## src/rtl/board_level_data_physical_decoder_if.sv

```systemverilog
// Receive-FIFO pop side and output-FIFO write side of the 6b/8b line decoder.
// master = decoder, slave = surrounding FIFOs / environment.
interface board_level_data_physical_decoder_if;
    logic       empty;
    logic       rd;
    logic       valid;
    logic [7:0] encoded_data;
    logic       full;
    logic       wr;
    logic [5:0] out_data;
    logic       out_start;
    logic       out_end;
    logic       out_abort;

    modport master (
        input  empty, valid, encoded_data, full,
        output rd, wr, out_data, out_start, out_end, out_abort
    );

    modport slave (
        output empty, valid, encoded_data, full,
        input  rd, wr, out_data, out_start, out_end, out_abort
    );
endinterface

```

## src/rtl/board_level_data_physical_decoder.sv

```systemverilog
// Board-level 6b/8b receive decoder: classifies line symbols, tracks framing,
// truncates over-long frames and writes payload/markers to the output FIFO.
module board_level_data_physical_decoder #(
    parameter int MAX_FRAME_LEN = 1024,
    parameter int LEN_WIDTH     = 11,
    parameter int CNT_WIDTH     = 16
) (
    input  logic                 clk,
    input  logic                 rst,
    board_level_data_physical_decoder_if.master bus,
    output logic [LEN_WIDTH-1:0] frame_len,
    output logic [CNT_WIDTH-1:0] frame_count,
    output logic [CNT_WIDTH-1:0] error_count,
    output logic                 err_pulse
);
    localparam logic [LEN_WIDTH-1:0] MAX_LEN = LEN_WIDTH'(MAX_FRAME_LEN);

    typedef enum logic [1:0] {IDLE, FRAME, DISCARD} state_t;
    typedef enum logic [2:0] {SYM_FILL, SYM_START, SYM_END, SYM_DATA, SYM_ILLEGAL} sym_t;

    state_t               state_reg, state_next;
    logic [LEN_WIDTH-1:0] len_reg, len_next;
    logic                 wr_reg, wr_next;
    logic [5:0]           data_reg, data_next;
    logic                 start_reg, start_next;
    logic                 end_reg, end_next;
    logic                 abort_reg, abort_next;
    logic                 err_reg, err_next;
    logic [LEN_WIDTH-1:0] frame_len_reg, frame_len_next;
    logic [CNT_WIDTH-1:0] frame_count_reg, frame_count_next;
    logic [CNT_WIDTH-1:0] error_count_reg, error_count_next;

    sym_t       sym_kind;
    logic [5:0] payload;

    for (genvar gi = 0; gi < 6; gi++) begin : g_payload
        assign payload[gi] = bus.encoded_data[gi+2];
    end

    // Pop only when the output side can absorb the word already in flight.
    assign bus.rd = ~bus.full & ~bus.empty & ~rst;

    always_comb begin
        sym_kind = SYM_ILLEGAL;
        if (bus.encoded_data == 8'h00)
            sym_kind = SYM_FILL;
        else if (bus.encoded_data == 8'h01)
            sym_kind = SYM_START;
        else if (bus.encoded_data == 8'h02)
            sym_kind = SYM_END;
        else if (bus.encoded_data[1:0] == 2'b11)
            sym_kind = SYM_DATA;
    end

    always_comb begin
        state_next       = state_reg;
        len_next         = len_reg;
        wr_next          = 1'b0;
        data_next        = 6'd0;
        start_next       = 1'b0;
        end_next         = 1'b0;
        abort_next       = 1'b0;
        err_next         = 1'b0;
        frame_len_next   = frame_len_reg;
        frame_count_next = frame_count_reg;
        error_count_next = error_count_reg;

        if (bus.valid) begin
            unique case (sym_kind)
                SYM_FILL: ;
                SYM_START: begin
                    wr_next    = 1'b1;
                    start_next = 1'b1;
                    len_next   = '0;
                    if (state_reg == FRAME) begin
                        abort_next = 1'b1;
                        err_next   = 1'b1;
                    end
                    state_next = FRAME;
                end
                SYM_END: begin
                    case (state_reg)
                        FRAME: begin
                            wr_next          = 1'b1;
                            end_next         = 1'b1;
                            frame_len_next   = len_reg;
                            frame_count_next = frame_count_reg + CNT_WIDTH'(1);
                            state_next       = IDLE;
                        end
                        DISCARD: state_next = IDLE;
                        default: err_next = 1'b1;
                    endcase
                end
                SYM_DATA: begin
                    case (state_reg)
                        FRAME: begin
                            if (len_reg < MAX_LEN) begin
                                wr_next   = 1'b1;
                                data_next = payload;
                                len_next  = len_reg + LEN_WIDTH'(1);
                            end else begin
                                // Over-long frame: close it as aborted and drop the rest.
                                wr_next    = 1'b1;
                                end_next   = 1'b1;
                                abort_next = 1'b1;
                                err_next   = 1'b1;
                                state_next = DISCARD;
                            end
                        end
                        DISCARD: ;
                        default: err_next = 1'b1;
                    endcase
                end
                default: err_next = 1'b1;
            endcase
        end

        if (err_next && (error_count_reg != {CNT_WIDTH{1'b1}}))
            error_count_next = error_count_reg + CNT_WIDTH'(1);
    end

    always_ff @(posedge clk) begin
        if (rst) begin
            state_reg       <= IDLE;
            len_reg         <= '0;
            wr_reg          <= 1'b0;
            data_reg        <= 6'd0;
            start_reg       <= 1'b0;
            end_reg         <= 1'b0;
            abort_reg       <= 1'b0;
            err_reg         <= 1'b0;
            frame_len_reg   <= '0;
            frame_count_reg <= '0;
            error_count_reg <= '0;
        end else begin
            state_reg       <= state_next;
            len_reg         <= len_next;
            wr_reg          <= wr_next;
            data_reg        <= data_next;
            start_reg       <= start_next;
            end_reg         <= end_next;
            abort_reg       <= abort_next;
            err_reg         <= err_next;
            frame_len_reg   <= frame_len_next;
            frame_count_reg <= frame_count_next;
            error_count_reg <= error_count_next;
        end
    end

    assign bus.wr        = wr_reg;
    assign bus.out_data  = data_reg;
    assign bus.out_start = start_reg;
    assign bus.out_end   = end_reg;
    assign bus.out_abort = abort_reg;
    assign err_pulse     = err_reg;
    assign frame_len     = frame_len_reg;
    assign frame_count   = frame_count_reg;
    assign error_count   = error_count_reg;
endmodule

```

## src/flat_wrapper.sv

```systemverilog
// flat-port wrapper written by rule: the top's interface ports become plain ports
module board_level_data_physical_decoder_flat 
#(
    parameter int MAX_FRAME_LEN = 1024,
    parameter int LEN_WIDTH     = 11,
    parameter int CNT_WIDTH     = 16
)
  (clk, rst, frame_len, frame_count, error_count, err_pulse, bus_empty, bus_valid, bus_encoded_data, bus_full, bus_rd, bus_wr, bus_out_data, bus_out_start, bus_out_end, bus_out_abort);
  board_level_data_physical_decoder_if bus_i ();
  input  logic clk;
  input  logic rst;
  output logic [LEN_WIDTH-1:0] frame_len;
  output logic [CNT_WIDTH-1:0] frame_count;
  output logic [CNT_WIDTH-1:0] error_count;
  output logic err_pulse;
  input wire logic [$bits(bus_i.empty)-1:0] bus_empty;
  input wire logic [$bits(bus_i.valid)-1:0] bus_valid;
  input wire logic [$bits(bus_i.encoded_data)-1:0] bus_encoded_data;
  input wire logic [$bits(bus_i.full)-1:0] bus_full;
  output wire logic [$bits(bus_i.rd)-1:0] bus_rd;
  output wire logic [$bits(bus_i.wr)-1:0] bus_wr;
  output wire logic [$bits(bus_i.out_data)-1:0] bus_out_data;
  output wire logic [$bits(bus_i.out_start)-1:0] bus_out_start;
  output wire logic [$bits(bus_i.out_end)-1:0] bus_out_end;
  output wire logic [$bits(bus_i.out_abort)-1:0] bus_out_abort;
  assign bus_i.empty = bus_empty;
  assign bus_i.valid = bus_valid;
  assign bus_i.encoded_data = bus_encoded_data;
  assign bus_i.full = bus_full;
  assign bus_rd = bus_i.rd;
  assign bus_wr = bus_i.wr;
  assign bus_out_data = bus_i.out_data;
  assign bus_out_start = bus_i.out_start;
  assign bus_out_end = bus_i.out_end;
  assign bus_out_abort = bus_i.out_abort;
  board_level_data_physical_decoder #(.MAX_FRAME_LEN(MAX_FRAME_LEN), .LEN_WIDTH(LEN_WIDTH), .CNT_WIDTH(CNT_WIDTH)) u_core (.clk(clk), .rst(rst), .bus(bus_i), .frame_len(frame_len), .frame_count(frame_count), .error_count(error_count), .err_pulse(err_pulse));
endmodule
```

## config.mk

```make
export PLATFORM = asap7
export DESIGN_NAME = board_level_data_physical_decoder_flat
export DESIGN_NICKNAME = d
export VERILOG_FILES = /design/src/rtl/board_level_data_physical_decoder_if.sv /design/src/rtl/board_level_data_physical_decoder.sv /design/src/flat_wrapper.sv
export SDC_FILE = /design/constraint.sdc
export NUM_CORES = 1
export LEC_CHECK = 0
export BUFFER_PORTS_ARGS = -buffer_cell BUFx2_ASAP7_75t_R
export CORE_ASPECT_RATIO = 0.75
export CORE_MARGIN = 1.5
export CORE_UTILIZATION = 26
export CORNER = WC
export CTS_BUF_LIST = BUFx8_ASAP7_75t_R
export DETAILED_ROUTE_END_ITERATION = 16
export GPL_TIMING_DRIVEN = 0
export HOLD_SLACK_MARGIN = 10.0
export SYNTH_ARGS = -nofsm -noshare
export SYNTH_HDL_FRONTEND = slang
export SYNTH_SLANG_ARGS = --single-unit
```

## constraint.sdc

```tcl
# times in ps, capacitances in fF
create_clock -name clk -period 590 [get_ports clk]
set_input_delay 0 -clock clk [delete_from_list [all_inputs] [get_ports clk]]
set_output_delay 0 -clock clk [all_outputs]
set_load 3 [all_outputs]
```

==> impl_metrics.ini <==
[run_status]
outcome = complete, no violations

[sta]
fin_crit_sh_pct = 83.3
rsz0062_at_grt = false
hold_viol_final = 0
slew_headroom_pct = 58.0
finalSetupTns_ps = 0
fin_hold_ws_ps = 19.7
worst_slew_pin_slew_ps = 134
fin_ws_ps = 98.3
clock.fmax_ghz = 2.03
setup_viol = 0
slew_viol_final = 0
skew_ps = 4.47
period_needed_ps = 492

[route]
wirelength_mm = 1.17
m4_length_um = 107
wl_m2_um = 516
drt_drc_violations_left = 0
vias_per_cell = 6.50
routed-wl-m3_um = 510
vias = 3848
firstDrtPassIters = 4
ant_nets = 0
dr.first_iter.drc_count = 107
avgRoutedWirePerCell_um = 1.97

[logic_synthesis]
synth_cell_types = 36
synthArstFlopShare_pct = 0
ys_ff_latch = 67
postSynthCellCount = 400
synthFlopType = DFFHQNx1
avgSynthCellArea_um2 = 0.125
synth_area_um2 = 50.1
seq_area_frac_synth_pct = 39.0
syn-num-nets = 413
synth_warnings = 1

[floorplanning]
dieArea_um2 = 286
rows = 44
io_pins = 68
dieHeight_um = 15.0
start_util_pct = 26.4
core_um2 = 190
fp.dieW_um = 19.0

[grt]
grt_util_all_layers_pct = 5.01
grt_overflow = 0
grt_max_degree = 14
grt_pass1_vias = 3646
grt_pass1_wl_mm = 1.84

[power_and_ir_drop]
p_per_area_nw_per_um2 = 3480
peakVddDrop_mv = 1.22
p_total_mw = 0.213
leakagePower_nw = 871

[worst_setup_path]
cp.arrival_ps = 551
cp.required_ps = 649
worstSetupEndpointType = flop
cp-start-kind = flop
cp_max_fo = 8
path_class = reg -> reg

[clocking]
clk_path_buf_depth = 2
h-tree-depth = 3
cts_sinks = 67
clock_latency_ps = 77
cts_tree = built
cts_buffers = 9
cts-root-buf = BUFx8
cts.clk_slew.worst_paths_ps = 25

[place]
pre_cts_ws_ps = 100
dpl.cell_count = 552
gp_congestion = 0.534
dp_hpwl_um = 875
port_buffers = 64

[cells_and_area]
fill_cells = 915
area_delta_synth_final_pct = 22.4
drive_gt1_share_pct = 43.7
nets = 512
n_antenna_cell = 0
stdcell_count = 592

[min_path]
hp-class = in -> reg

[run]
maxCapViolations = 0
[worst max-delay path: stages, from the launching register on]
cell and delay, ps:
DFFHQNx1 110, OR5x1 98, OR5x1 79, OR4x1 66
BUFx6f 36, OAI21x1 18, OA211x2 42, BUFx3 24
[final timing paths]
path              depth (start not counted)                   from                      to  slack [ps]
setup / recovery                          7  u_core.frame_count[5]  u_core.frame_count[13]          98
hold / removal                            4    bus_encoded_data[1]     u_core.state_reg[0]          20
setup reg to reg                          7  u_core.frame_count[5]  u_core.frame_count[13]          98
hold reg to reg                           1  u_core.error_count[6]   u_core.error_count[6]          89
[cell usage in the layout (no fill, tap or decap), drive strengths merged, types with 2 or more instances in the layout]
cell,Yosys,layout
AND4,4,4
DFFHQN,67,67
INV,67,74
AO32,3,3
OR4,13,13
NAND3,2,2
NAND2,23,23
AO31,7,7
AND5,3,3
AND2,15,15
AOI21,3,3
OR3,22,22
XNOR2,8,8
OR5,13,13
OA21,3,3
OAI21,13,13
AO21,11,11
NOR2,11,11
BUF,41,138
OR2,9,9
AND3,31,31
OA211,25,25
[final cells by class]
type | instances | area (um^2) | area share, %
Multi-Input combinational cell | 225 | 24.2 | 39.5
Sequential cell | 67 | 19.5 | 31.9
Timing Repair Buffer | 88 | 6.42 | 10.5
Buffer | 41 | 3.41 | 5.57
Tap cell | 88 | 2.57 | 4.19
Inverter | 67 | 2.93 | 4.78
Clock buffer | 9 | 1.57 | 2.57
Clock inverter | 7 | 0.642 | 1.05
[metrics by stage]
| step | instance area, um^2 | util [%] |
|---|---|---|
| after floorplan | 50.1 | - |
| after global placement | 57.3 | 30.2 |
| after detailed placement | 57.3 | 30.2 |
| after CTS | 61.3 | 32.3 |
| after global routing | 61.3 | 32.3 |
| final | 61.3 | 32.3 |
[routing by layer]
metal  track usage [%]  up-vias  part of all wire [%]
M2                11.8     2054                    44
M7                   0        -                     0
M5                1.28        0                   2.8
M6                   0        0                     0
M1                   -     1542                     -
M4                2.27       41                   9.2
M3                9.18      211                    44
[synthesized netlist by cell type (5+ instances only)]
cell      number  area [um^2]
AND3x2         5        0.510
AO21x1        11        0.962
BUFx2         32         2.33
OA211x2       25         2.92
OR2x2          8        0.700
OR3x1         22         1.92
OR4x1         11         1.12
OR5x1         12         1.40
NOR2x1        10        0.875
DFFHQNx1      67         19.5
AND2x2        15         1.31
INVx1         67         2.93
AND3x1        26         2.27
BUFx6f         5        0.729
OAI21x1       13         1.52
NAND2x1       23         2.01
AO31x2         7         1.63
[power by group]
part	internal, mW	switching [mW]	leakage, nW
combinational	0.00558	0.00807	662
clock	0.0456	0.0458	40.3
sequential	0.107	0.000547	169
[cells by family (layout without fill, tap and decap cells)]
kind of cell / count (synthesis) / in the layout / synth area share, %
AO/OA/AOI/OAI: 69 / 69 / 17.4
XOR/XNOR: 9 / 9 / 3.00
AND/OR/NAND/NOR: 146 / 146 / 27.6
adder cells (fa/ha/maj): 1 / 1 / 0.262
flip-flops: 67 / 67 / 39.0
buffers and inverters: 108 / 212 / 12.7
[timing repair]
| item | 4_1_cts | 5_1_grt |
|---|---|---|
| setup buffers | 0 | 0 |
| resized for setup | 0 | 0 |
| hold buffers | 24 | 0 |
| endpoints found under the setup margin | 0 | 0 |
| endpoints found under the hold margin | 14 | 0 |
(Power assumes the default switching activity.)
